--- src/rtl/power_bank.sv ---
// power_bank: multi-channel saturating power-level accumulator with depletion lockout
// Ports: clk, rst (async active-low), clr (sync clear of all channels),
//   powerSetting [2*NUM_CH] per-channel rate, powerMode [NUM_CH] 1=drain 0=charge,
//   powerOutput [WIDTH*NUM_CH] per-channel level, full/empty/lockout/active per-channel flags,
//   tick update strobe shared by all channels.
module power_bank #(
    parameter int NUM_CH        = 2,
    parameter int WIDTH         = 8,
    parameter int MAX_LEVEL     = 179,
    parameter int RECOVER_LEVEL = 16,
    parameter int TICK_DIV      = 1,
    parameter int RATE1         = 1,
    parameter int RATE2         = 2,
    parameter int RATE3         = 3
) (
    input  logic                    clk,
    input  logic                    rst,
    input  logic                    clr,
    input  logic [2*NUM_CH-1:0]     powerSetting,
    input  logic [NUM_CH-1:0]       powerMode,
    output logic [WIDTH*NUM_CH-1:0] powerOutput,
    output logic [NUM_CH-1:0]       full,
    output logic [NUM_CH-1:0]       empty,
    output logic [NUM_CH-1:0]       lockout,
    output logic [NUM_CH-1:0]       active,
    output logic                    tick
);
    localparam int CW = TICK_DIV > 1 ? $clog2(TICK_DIV) : 1;
    typedef enum logic {NORMAL, LOCKOUT} state_t;
    logic [CW-1:0] cnt_q;
    assign tick = cnt_q == CW'(TICK_DIV - 1);
    always_ff @(posedge clk or negedge rst)
        if (!rst) cnt_q <= '0;
        else if (clr || tick) cnt_q <= '0;
        else cnt_q <= cnt_q + CW'(1);
    for (genvar g = 0; g < NUM_CH; g++) begin : g_ch
        logic [WIDTH-1:0] lvl_q;
        state_t           st_q;
        logic [1:0]       set;
        logic [WIDTH:0]   delta, sum, chg, drn;
        assign set = powerSetting[2*g +: 2];
        // One extra bit of headroom so charge overflow and drain underflow are detectable.
        always_comb begin
            delta = set == 2'd0 ? '0 :
                    set == 2'd1 ? (WIDTH+1)'(RATE1) :
                    set == 2'd2 ? (WIDTH+1)'(RATE2) : (WIDTH+1)'(RATE3);
            sum   = {1'b0, lvl_q} + delta;
            chg   = sum > (WIDTH+1)'(MAX_LEVEL) ? (WIDTH+1)'(MAX_LEVEL) : sum;
            drn   = delta > {1'b0, lvl_q} ? '0 : {1'b0, lvl_q} - delta;
        end
        // Reset starts locked out: a channel must be charged to RECOVER_LEVEL before draining.
        always_ff @(posedge clk or negedge rst)
            if (!rst) begin
                lvl_q <= '0;
                st_q  <= LOCKOUT;
            end else if (clr) begin
                lvl_q <= '0;
                st_q  <= NORMAL;
            end else if (tick) begin
                if (!powerMode[g]) begin
                    lvl_q <= chg[WIDTH-1:0];
                    if (chg >= (WIDTH+1)'(RECOVER_LEVEL)) st_q <= NORMAL;
                end else if (st_q == NORMAL) begin
                    lvl_q <= drn[WIDTH-1:0];
                    if (drn == '0 && delta != '0) st_q <= LOCKOUT;
                end
            end
        assign powerOutput[WIDTH*g +: WIDTH] = lvl_q;
        assign full[g]    = lvl_q == WIDTH'(MAX_LEVEL);
        assign empty[g]   = lvl_q == '0;
        assign lockout[g] = st_q == LOCKOUT;
        assign active[g]  = powerMode[g] && set != 2'd0 && st_q == NORMAL && lvl_q != '0;
    end
endmodule

--- config.mk ---
export PLATFORM = ihp-sg13g2
export DESIGN_NAME = power_bank
export DESIGN_NICKNAME = d
export VERILOG_FILES = /design/src/rtl/power_bank.sv
export SDC_FILE = /design/constraint.sdc
export NUM_CORES = 1
export LEC_CHECK = 0
export BUFFER_PORTS_ARGS = -buffer_cell sg13g2_buf_2
export CELL_PAD_IN_SITES_DETAIL_PLACEMENT = 1
export CELL_PAD_IN_SITES_GLOBAL_PLACEMENT = 1
export CORE_AREA = 24 24 113 116
export CTS_BUF_LIST = sg13g2_buf_16
export DETAILED_ROUTE_END_ITERATION = 16
export DIE_AREA = 0 0 137 140
export HOLD_SLACK_MARGIN = 0.15
export PLACE_DENSITY_LB_ADDON = 0.2
export SETUP_SLACK_MARGIN = 0.1
export SYNTH_ARGS = -nofsm -noshare
export SYNTH_HDL_FRONTEND = slang
export SYNTH_SLANG_ARGS = --single-unit
export TNS_END_PERCENT = 100
--- constraint.sdc ---
create_clock -name clk -period 1.65 [get_ports clk]
set_clock_uncertainty 0.15 [all_clocks]
set_input_delay 0.165 -clock clk [delete_from_list [all_inputs] [get_ports clk]]
set_output_delay 0.165 -clock clk [all_outputs]
set_load 0.005 [all_outputs]
**Word-level counts from Yosys, hierarchy flattened**

Index checks and enable logic that the tools add are counted.

- Output and inout bits: 25
- Logic and storage cells: 86
- Register bits: 19

- Bitwise operators: 3
- Add/sub/neg operators: 5
- Reduce and logical (&&, ||, !) cells: 27
- Multiplexer cells: 31
- Eq/ne operators: 9
- Order comparisons: 6

Operator list:

| kind | count |
|---|---|
| 8-bit 2-to-1 mux | 8 |
| 9-bit 2-to-1 mux | 4 |
| 8-bit by 2-bit adder with 9-bit output | 2 |
| 9-bit by 5-bit greater-or-equal comparator with 1-bit output (second input constant) | 2 |
| 9-bit by 8-bit > comparator with 1-bit output (second input constant) | 2 |
| 9-bit zero test | 2 |
| 9-bit nonzero test | 2 |
| 8-bit by 2-bit subtractor with 9-bit output | 2 |
| 8-bit == test (second input constant) | 2 |
| 2-bit by 8-bit > comparator with 1-bit output | 2 |
| 8-bit zero test | 2 |
| 8-bit nonzero test | 2 |
| 1-bit 2-to-1 mux | 15 |
| 1-bit logical AND | 8 |
| 2-bit 2-to-1 mux | 4 |
| 2-bit AND reduction | 4 |
| 3-bit inequality test (second input constant) | 2 |
| 3-bit nonzero test | 2 |
| 2-bit by 1-bit == test with 1-bit output (second input constant) | 2 |
| 2-bit == test (second input constant) | 2 |
| 2-bit zero test | 2 |
| 2-bit nonzero test | 2 |
| 1-bit inverter | 3 |
| 2-bit inequality test (second input constant) | 1 |
| other kinds (2) | 2 |

**Longest topological paths before layout**

Gate-level depths: netlist (run 1).

- Depth after elaboration: 13
- Mapped depth: 7
- Mapped depth without buffers: 5

**Least setup slack after synthesis (run 1)**

OpenSTA, ideal clock, no wires.

- Path kind: register to register
- Start: register g_ch[1].lvl_q[0]
- End: register g_ch[1].lvl_q[6]
- Path slack: 369 ps
- Cell stages (with the launch flop): 8
- Arrival time: 992 ps
- Buffers on the path: 2
- Path through: dfrbpq_1 buf_8 nand2b_2 o21ai_1 buf_2 nand4_1 or3_1 a221oi_1

- Word-level cells in the longest chain between the ends: 6
- Elaborated cells between the ends (all ways): 10
- Those cells by class: add/sub: 2; order compare: 2; mux: 6

Ends and longest elaborated chain:

| element | RTL line | source |
|---|---|---|
| start: declaration | 37 | `logic [WIDTH-1:0] lvl_q;` |
| start signal: assignment | 61 | `lvl_q <= chg[WIDTH-1:0];` |
| start signal: assignment | 64 | `lvl_q <= drn[WIDTH-1:0];` |
| 8-bit by 2-bit adder with 9-bit output, or another cell as far along | 47 | `sum = {1'b0, lvl_q} + delta;` |
| 9-bit by 8-bit > comparator with 1-bit output / 9-bit 2-to-1 mux (equally long branches) | 48, 49 |  |
| 9-bit 2-to-1 mux / 8-bit 2-to-1 mux (equally long branches) | 48, 63 |  |
| 8-bit 2-to-1 mux * | 60 | `if (!powerMode[g]) begin` |
| 8-bit 2-to-1 mux * | 59 | `end else if (tick) begin` |
| 8-bit 2-to-1 mux * | 56 | `end else if (clr) begin` |

Mark *: on every way between the ends. The rest lies on a longest branch, timed or not. The select of a mux whose other input is x is not followed.
A chain may end at the register's enable or synchronous reset.

**Final worst setup path (run 1)**

- Start: input port clr
- End: register g_ch[1].lvl_q[2]

- Word-level cells in the longest chain between the ends: 2
- Elaborated cells between the ends (all ways): 4
- Those cells by class: eq/ne: 2; mux: 1; reduce/logical: 1

Ends and longest elaborated chain:

| element | RTL line | source |
|---|---|---|
| start: declaration | 18 | `input logic clr,` |
| 3-bit inequality test (no line) / 2-bit inequality test (equally long branches) | - |  |
| 2-bit AND reduction (no line) | - |  |

Several ways; a longest one is shown, not always the timed one.

==> results of run 1 <==
registers in the layout, indices dropped and copies added (netlist names):
name	count
g_ch.lvl_q	16
g_ch.st_q	2
worst register-to-register path: stages (launching register included):
cell      delay, ps
dfrbpq_1        210
nand2b_2        150
o21ai_1         220
nand4_1         250
or3_1           180
a221oi_1        110
timing repair:
item	CTS	global route
hold buffers	4	0
hold endpoints to repair	7	0
gates resized for setup	0	8
setup endpoints to repair	0	10
power by group:
part	internal (mW)	switching [mW]
combinational	0.285	0.363
sequential	0.663	0.0485
clock	0.444	0.161
layer usage:
metal	global-route usage	vias up	wire length (um)
Metal5	0	-	0
Metal4	0	0	279
Metal3	0.112	47	4350
Metal2	0.152	989	4570
Metal1	-	1088	-
final timing paths:
path / startpoint / end / cells past startpoint
max: clr / g_ch[1].lvl_q[2] / 8
min: powerMode[0] / g_ch[0].lvl_q[7] / 4
max reg2reg: g_ch[1].lvl_q[0] / g_ch[1].lvl_q[6] / 5
min reg2reg: g_ch[1].lvl_q[6] / g_ch[1].lvl_q[7] / 2
max in group asynchronous: rst / g_ch[0].lvl_q[3] / 3
min in group asynchronous: rst / g_ch[0].st_q / 2
stage by stage:
stage,hold slack [ps],instances,power [mW]
after global placement,202,314,1.33
after global routing,214,325,2.07
after CTS,171,325,1.97
after detailed placement,203,314,1.35
final,172,325,1.97
after floorplan,112,269,1.14
kinds of logic (layout without fill, tap and decap cells):
group | Yosys count | after routing | synth area share
simple gates | 128 | 128 | 0.346
compound gates | 68 | 68 | 0.213
flops | 18 | 18 | 0.263
mux | 7 | 7 | 0.0378
buf+inv | 37 | 93 | 0.0951
xor+xnor | 10 | 10 | 0.0432
other cells | 1 | 1 | 0.00216
cell type report:
cell class,instances,area [um2]
Tie cell,1,7.26
Sequential cell,18,882
Fill cell,584,3710
Clock inverter,2,10.9
Multi-Input combinational cell,213,2180
Inverter,18,98.0
Clock buffer,5,227
Timing Repair Buffer,68,599
layout by cell type, fill, tap and decap left out, drive strengths merged:
cell | Yosys | routed
dlygate4sd3 | 0 | 4
nand2b | 13 | 13
a22oi | 7 | 7
o21ai | 23 | 23
dfrbpq | 18 | 18
nand2 | 12 | 12
tiehi | 1 | 1
nand3b | 4 | 4
nor3 | 13 | 13
nor4 | 6 | 6
inv | 18 | 20
a21o | 9 | 9
nand4 | 14 | 14
and4 | 1 | 1
xor2 | 2 | 2
a21oi | 19 | 19
xnor2 | 8 | 8
nor2 | 26 | 26
nor2b | 6 | 6
a221oi | 10 | 10
or3 | 2 | 2
and2 | 6 | 6
mux2 | 7 | 7
nand3 | 17 | 17
or2 | 8 | 8
buf | 19 | 69
==> flow_metrics.env, run 1 <==
export IMPL_status="finished, final reports clean"
export IMPL_post_route_util=0.519
export IMPL_port_buffers=32
export IMPL_grt_total_usage=0.0648
export IMPL_grt_pass1_wl_um=14500
export IMPL_p_leak_nw=219
export IMPL_final_max_slew_viol_count=0
export IMPL_setup_tns_ps=0
export IMPL_dr_first_iter_drc_count=169
export IMPL_cts_tree="built"
export IMPL_pre_cts_ws_ps=225
export IMPL_path_cells="dlygate4sd3_1 -> buf_2 -> buf_2 -> buf_4 -> nor2_1 -> nand4_1 -> a221oi_1 -> a21o_1"
export IMPL_endpoint_kind="register"
export IMPL_path_common_cell="buf_2"
export IMPL_arrival_ps=1340
export IMPL_htree_levels=2
export IMPL_fmax_mhz=681
export IMPL_synth_commonest_cells="nor2_1 (26), o21ai_1 (23), a21oi_1 (19)"
export IMPL_fin_area_um2=4010
export IMPL_worstMarginPinSlew_ps=256
export IMPL_max_vdd_ir_drop_uv=2820
export IMPL_min_period_over_period=0.890
export IMPL_hold_class="in -> reg"
export IMPL_r2r_slack_ps=240
export IMPL_finalWeightedCongestion=0.486
export IMPL_yosysMostFrequentCell="nor2_1"
export IMPL_hold_viol=0
export IMPL_num_vias=2124
export IMPL_rows=23
export IMPL_die_h_um=140
export IMPL_synth_seq_cells=18
export IMPL_critical_path_class="in -> reg"
export IMPL_area_growth_pct=19.3
export IMPL_clk_path_buf_depth=2
export IMPL_ant_nets=0
export IMPL_fin_nets=334
export IMPL_die_area_um2=19200
export IMPL_postCtsSetupBuffers=0
export IMPL_finalSetupViolCount=0
export IMPL_clkSlewWorstSetupHoldPaths_ps=20
export IMPL_clk_latency_ps=130
export IMPL_wl_um=9210
export IMPL_cp_top_family="buffers and inverters"
export IMPL_hpwl_um=7250
export IMPL_powerDensity_nw_per_um2=490
export IMPL_wl_per_cell_um=28.3
export IMPL_slowest_delay_ps=360
export IMPL_synth_top_area_cell="dfrbpq_1"
export IMPL_max_cap_violations=0
export IMPL_crit_path_top_delay_cell="dlygate4sd3_1"
export IMPL_placed_cell_area_um2=3660
export IMPL_synth_distinct_cells=29
export IMPL_setup_ws_ps=181
export IMPL_grt_pass1_vias=2303
export IMPL_synth_avg_cell_area_um2=12.5
export IMPL_core_region_area_um2=7720
export IMPL_drc=0
export IMPL_post_synth_top_area_fraction=0.263
export IMPL_drv_fanout=0
export IMPL_slew_headroom=0.898
export IMPL_crit_fanout=7
export IMPL_vias_per_cell=6.54
export IMPL_yosys_warnings=1
export IMPL_yosys_top_cells_area="dfrbpq_1 (26%), o21ai_1 (6.2%), nor2_1 (5.6%)"
export IMPL_ioPinCount=34
export IMPL_drt_first_pass_iters=4
export IMPL_clockRootBuffer="buf_16"
export IMPL_syn_nets=278
export IMPL_syn_area_um2=3360
export IMPL_rsz0062_at_grt="no"
export IMPL_layout_drive_gt1_share=0.142
export IMPL_synth_ff_type="dfrbpq_1"
export IMPL_grt_max_degree=9
export IMPL_die_w_um=137
export IMPL_required_ps=1520
export IMPL_ys_seq_area_frac=0.263
export IMPL_path_buf_inv=4
export IMPL_synth_cells=269
export IMPL_cp_start_kind="input pin"
export IMPL_taps=0
export IMPL_grt_overflow=0
export IMPL_cts_buffers=5
export IMPL_finalCriticalPeriod_ps=1470
export IMPL_clock_sinks=18
export IMPL_initial_core_util=0.435
export IMPL_antennaDiodeCount=0
export IMPL_antenna_found_initial=0
Note: power is estimated with default switching activity, not from simulation.
==> run 2: changes to the inputs <==
--- a/config.mk
+++ b/config.mk
@@ -8,12 +8,13 @@
 export BUFFER_PORTS_ARGS = -buffer_cell sg13g2_buf_2
 export CELL_PAD_IN_SITES_DETAIL_PLACEMENT = 1
 export CELL_PAD_IN_SITES_GLOBAL_PLACEMENT = 1
-export CORE_AREA = 24 24 113 116
+export CORE_AREA = 24 24 117 120
 export CTS_BUF_LIST = sg13g2_buf_16
 export DETAILED_ROUTE_END_ITERATION = 16
-export DIE_AREA = 0 0 137 140
+export DIE_AREA = 0 0 141 144
 export HOLD_SLACK_MARGIN = 0.15
 export PLACE_DENSITY_LB_ADDON = 0.2
+export RECOVER_POWER = 100
 export SETUP_SLACK_MARGIN = 0.1
 export SYNTH_ARGS = -nofsm -noshare
 export SYNTH_HDL_FRONTEND = slang
==> constraint.sdc (replaced) <==
create_clock -name clk -period 1.3 [get_ports clk]
set_clock_uncertainty 0.15 [all_clocks]
set_input_delay 0.13 -clock clk [delete_from_list [all_inputs] [get_ports clk]]
set_output_delay 0.13 -clock clk [all_outputs]
set_load 0.005 [all_outputs]
==> flow_metrics.env, run 2 (same netlist as run 1, synthesis figures left out) <==
export IMPL_status="finished with violations"
export IMPL_violations="negative setup slack"
export IMPL_arrival_ps=1160
export IMPL_rsz0062_at_grt="yes"
export IMPL_grt_pass1_wl_um=15800
export IMPL_htree_levels=2
export IMPL_hold_slack_ps=182
export IMPL_powerDensity_nw_per_um2=586
export IMPL_max_vdd_ir_drop_uv=4140
export IMPL_reg_top3="g_ch.lvl_q x16, g_ch.st_q x2"
export IMPL_wl_um=10400
export IMPL_clkSlewWorstSetupHoldPaths_ps=20
export IMPL_num_vias=2353
export IMPL_setup_ws_ps=-12.8
export IMPL_fmax_mhz=762
export IMPL_placed_cell_area_um2=3920
export IMPL_critical_path_class="reg -> reg"
export IMPL_drc=0
export IMPL_dr_first_iter_drc_count=168
export IMPL_endpoint_kind="register"
export IMPL_crit_path_top_delay_cell="dfrbpq_2"
export IMPL_finalPower_mw=2.71
export IMPL_antenna_found_initial=0
export IMPL_hold_class="in -> reg"
export IMPL_finalWeightedCongestion=0.478
export IMPL_final_common_cell="buf_1"
export IMPL_p_sw_mw=0.820
export IMPL_fin_nets=392
export IMPL_metal3WireLength_um=4680
export IMPL_slew_headroom=0.901
export IMPL_layout_common_cells="buf_1 (80), buf_2 (37), nor2_1 (23), o21ai_1 (23), inv_1 (20)"
export IMPL_worstMarginPinSlew_ps=248
export IMPL_drv_fanout=0
export IMPL_intPower_mw=1.89
export IMPL_crit_fanout=3
export IMPL_clockRootBuffer="buf_16"
export IMPL_top_layer_used="Metal4"
export IMPL_layout_drive_gt1_share=0.208
export IMPL_wl_per_cell_um=27.1
export IMPL_ant_nets=0
export IMPL_finalSetupViolCount=2
export IMPL_min_period_over_period=1.01
export IMPL_vias_per_cell=6.13
export IMPL_ioPinCount=34
export IMPL_taps=0
export IMPL_path_cells="nand2b_2 -> o21ai_1 -> buf_2 -> buf_1 -> nand4_1 -> mux2_1 -> a221oi_1"
export IMPL_cts_tree="built"
export IMPL_clock_sinks=18
export IMPL_p_sw_frac=0.303
export IMPL_grt_pass1_vias=2442
export IMPL_largest_reg_flops=16
export IMPL_required_ps=1140
export IMPL_port_buffers=32
export IMPL_clkPwrFrac=0.288
export IMPL_die_area_um2=20300
export IMPL_final_max_slew_viol_count=0
export IMPL_hold_viol=0
export IMPL_drt_first_pass_iters=6
export IMPL_wl_metal4_um=123
export IMPL_cp_start_kind="register"
export IMPL_core_region_area_um2=8400
export IMPL_top_register="g_ch.lvl_q"
export IMPL_pwr_share_comb=0.377
export IMPL_initial_core_util=0.400
export IMPL_grt_max_degree=9
export IMPL_finalCriticalPeriod_ps=1310
export IMPL_rows=24
export IMPL_slowest_delay_ps=180
export IMPL_pre_cts_ws_ps=-65.1
export IMPL_cts_buffers=5
export IMPL_grt_overflow=0
export IMPL_antennaDiodeCount=0
export IMPL_p_leak_nw=219
export IMPL_area_growth_pct=37.6
export IMPL_seq_power_share=0.335
export IMPL_die_h_um=144
export IMPL_num_fill_cells=643
export IMPL_die_w_um=141
export IMPL_clk_latency_ps=130
export IMPL_metal2_length_um=5620
export IMPL_max_cap_violations=0
export IMPL_grt_total_usage=0.0674
export IMPL_hpwl_um=7550
export IMPL_post_route_util=0.550
export IMPL_clk_path_buf_depth=2
export IMPL_fin_area_um2=4620
run 2: changes by cell type in the layout (fill, tap and decap cells not counted), sizes merged:
cell,before,now
buf,69,126
dlygate4sd3,4,5
inv,20,21
run 2: power by group through the flow:
stage / Sequential (mW) / Combinational (mW) / Clock, mW
floorplan: 0.900 / 0.566 / 0
global placement: 0.897 / 0.852 / 0
detailed placement: 0.901 / 0.868 / 0
CTS: 0.904 / 0.956 / 0.787
global route: 0.917 / 1.12 / 0.812
finish: 0.909 / 1.02 / 0.779
run 2: what timing repair did:
item	in CTS	in global routing
setup buffers	17	10
hold buffers	5	0
pin swaps	22	25
gates resized for setup	23	26
setup endpoints to repair	22	24
hold endpoints to repair	6	0
cloned	0	0
run 2: critical path, delay by kind of cell (launching register included):
family          cells  cell delay, ps
simple gates        2             210
buf+inv             2             220
compound gates      2             260
flops               1             180
mux                 1             150
run 2: layout make-up:
cell class,count,area [um2],area share
sequential,18,893,0.193
inverter,18,99.8,0.0216
clock inverter,3,16.3,0.00353
tie,1,7.26,0.00157
timing repair buffer,126,1070,0.232
clock buffer,5,227,0.0491
multi-input combinational,213,2300,0.499
run 2: path summary, 6_finish.rpt:
path	startpoint	endpoint	slack, ps	depth (start not counted)
max in group asynchronous	rst	g_ch[1].st_q	160	3
min reg2reg	g_ch[1].lvl_q[4]	g_ch[1].lvl_q[4]	280	3
min in group asynchronous	rst	g_ch[0].lvl_q[2]	550	2
max	g_ch[1].lvl_q[0]	g_ch[1].lvl_q[5]	-10	7
max reg2reg	g_ch[1].lvl_q[0]	g_ch[1].lvl_q[5]	-10	7
min	clr	g_ch[1].lvl_q[7]	180	3
run 2: routing by layer:
| layer | GRT usage | up-vias |
|---|---|---|
| Metal1 | - | 1205 |
| Metal2 | 0.161 | 1114 |
| Metal3 | 0.112 | 34 |
| Metal4 | 0 | 0 |
| Metal5 | 0 | - |
run 2: metrics by stage:
step           TNS [ps]  cells
3_3_place_gp          0    344
6_report          -14.3    384
3_5_place_dp       -158    344
5_1_grt            -656    384
4_1_cts               0    374
2_1_floorplan         0    269
==> run 3: changes to the inputs <==
--- a/config.mk
+++ b/config.mk
@@ -9,7 +9,6 @@
 export CELL_PAD_IN_SITES_DETAIL_PLACEMENT = 1
 export CELL_PAD_IN_SITES_GLOBAL_PLACEMENT = 1
 export CORE_AREA = 24 24 117 120
-export CTS_BUF_LIST = sg13g2_buf_16
 export DETAILED_ROUTE_END_ITERATION = 16
 export DIE_AREA = 0 0 141 144
 export HOLD_SLACK_MARGIN = 0.15
==> flow_metrics.env, run 3 (same netlist as run 1, synthesis figures left out) <==
export IMPL_htree_levels=2
export IMPL_cts_buffers=5
export IMPL_grt_pass1_vias=2452
export IMPL_ioPinCount=34
export IMPL_clk_latency_ps=190
export IMPL_fin_nets=397
export IMPL_clockRootBuffer="buf_4"
export IMPL_clkSlewWorstSetupHoldPaths_ps=40
export IMPL_final_common_cell="buf_1"
export IMPL_wl_metal4_um=210
export IMPL_hold_viol=0
export IMPL_hold_slack_ps=127
export IMPL_vias_per_cell=6.12
export IMPL_antenna_found_initial=0
export IMPL_drv_fanout=0
export IMPL_max_vdd_ir_drop_uv=7120
export IMPL_wl_per_cell_um=26.9
export IMPL_final_max_slew_viol_count=0
export IMPL_violations="negative setup slack"
export IMPL_grt_max_degree=9
export IMPL_finalPower_mw=2.28
export IMPL_seq_power_share=0.395
export IMPL_powerDensity_nw_per_um2=495
export IMPL_rsz0062_at_grt="yes"
export IMPL_die_w_um=141
export IMPL_intPower_mw=1.51
export IMPL_min_period_over_period=1.03
export IMPL_fin_area_um2=4620
export IMPL_status="finished with violations"
export IMPL_fmax_mhz=749
export IMPL_clkPwrFrac=0.135
export IMPL_cts_tree="built"
export IMPL_endpoint_kind="register"
export IMPL_die_area_um2=20300
export IMPL_metal3WireLength_um=4690
export IMPL_core_region_area_um2=8400
export IMPL_worstMarginPinSlew_ps=241
export IMPL_finalSetupViolCount=5
export IMPL_critical_path_class="reg -> reg"
export IMPL_largest_reg_flops=16
export IMPL_slew_headroom=0.904
export IMPL_num_vias=2379
export IMPL_wl_um=10500
export IMPL_placed_cell_area_um2=3920
export IMPL_initial_core_util=0.400
export IMPL_reg_top3="g_ch.lvl_q x16, g_ch.st_q x2"
export IMPL_finalWeightedCongestion=0.478
export IMPL_area_growth_pct=37.5
export IMPL_crit_fanout=3
export IMPL_p_leak_nw=214
export IMPL_fin_cells=389
export IMPL_metal2_length_um=5560
export IMPL_drt_first_pass_iters=4
export IMPL_arrival_ps=1230
export IMPL_rows=24
export IMPL_required_ps=1200
export IMPL_p_sw_frac=0.340
export IMPL_antennaDiodeCount=0
export IMPL_taps=0
export IMPL_cp_start_kind="register"
export IMPL_grt_overflow=0
export IMPL_max_cap_violations=0
export IMPL_die_h_um=144
export IMPL_p_sw_mw=0.778
export IMPL_layout_drive_gt1_share=0.254
export IMPL_ant_nets=0
export IMPL_pwr_share_comb=0.470
export IMPL_drc=0
export IMPL_clock_sinks=18
export IMPL_layout_common_cells="buf_1 (69), buf_2 (48), o21ai_1 (23)"
export IMPL_top_register="g_ch.lvl_q"
export IMPL_setup_ws_ps=-34.5
export IMPL_setup_tns_ps=-73.0
export IMPL_dr_first_iter_drc_count=169
export IMPL_hpwl_um=7550
export IMPL_clk_path_buf_depth=2
export IMPL_hold_class="in -> reg"
export IMPL_num_fill_cells=657
export IMPL_grt_pass1_wl_um=16000
export IMPL_grt_total_usage=0.0679
export IMPL_finalCriticalPeriod_ps=1330
export IMPL_port_buffers=32
export IMPL_dp_cells=344
## run 3: worst paths after layout
path,startpoint,endpoint,slack [ps],cells past startpoint
min in group asynchronous,rst,g_ch[0].lvl_q[2],500,2
worst min-delay path,clr,g_ch[0].lvl_q[1],130,3
max in group asynchronous,rst,g_ch[1].lvl_q[4],220,3
worst max-delay path,g_ch[1].lvl_q[0],g_ch[1].lvl_q[3],-30,6
worst min register to register,g_ch[1].lvl_q[7],g_ch[1].lvl_q[7],260,3
worst max register to register,g_ch[1].lvl_q[0],g_ch[1].lvl_q[3],-30,6
## run 3: what timing repair did
action | 4_1_cts | 5_1_grt
setup buffers | 21 | 7
hold buffers | 9 | 0
setup endpoints to repair | 23 | 24
gates resized for setup | 42 | 22
endpoints found under the hold margin | 13 | 0
pin swaps | 27 | 21
gates cloned | 0 | 0
## run 3: layer usage
metal / up-vias / part of all wire / global-route usage
Metal4: 0 / 0.020 / 0.000663
Metal1: 1212 / - / -
Metal5: - / 0 / 0
Metal2: 1121 / 0.53 / 0.161
Metal3: 46 / 0.45 / 0.114
## run 3: final cells by class
cell class	instances	area (um2)	share of cell area
tie cells	1	7.26	0.00157
flip-flops and latches	18	898	0.194
repair buffers	131	1200	0.259
multi-input cells	213	2320	0.503
clock inverters	2	10.9	0.00236
inverters	18	99.8	0.0216
clock buffers	6	79.8	0.0173
## run 3: critical path, cell delays in order (launching register included)
cell	delay, ps
dfrbpq_2	190
nand2b_2	100
o21ai_1	150
buf_1	150
nand4_1	160
mux2_1	170
o21ai_1	110
## run 3: through the flow
stage | setup slack (ps) | utilization
2_1_floorplan | 42.6 | -
3_3_place_gp | 4.70 | 0.466
3_5_place_dp | -65.1 | 0.466
4_1_cts | -8.48 | 0.535
5_1_grt | -101 | 0.549
6_report | -34.5 | 0.549
## run 3: power groups by stage
stage	clock network [mW]	registers (mW)	logic, mW
floorplan	0	0.900	0.566
global route	0.341	0.912	1.18
CTS	0.312	0.902	1.01
detailed placement	0	0.901	0.868
finish	0.308	0.902	1.07
global placement	0	0.897	0.852
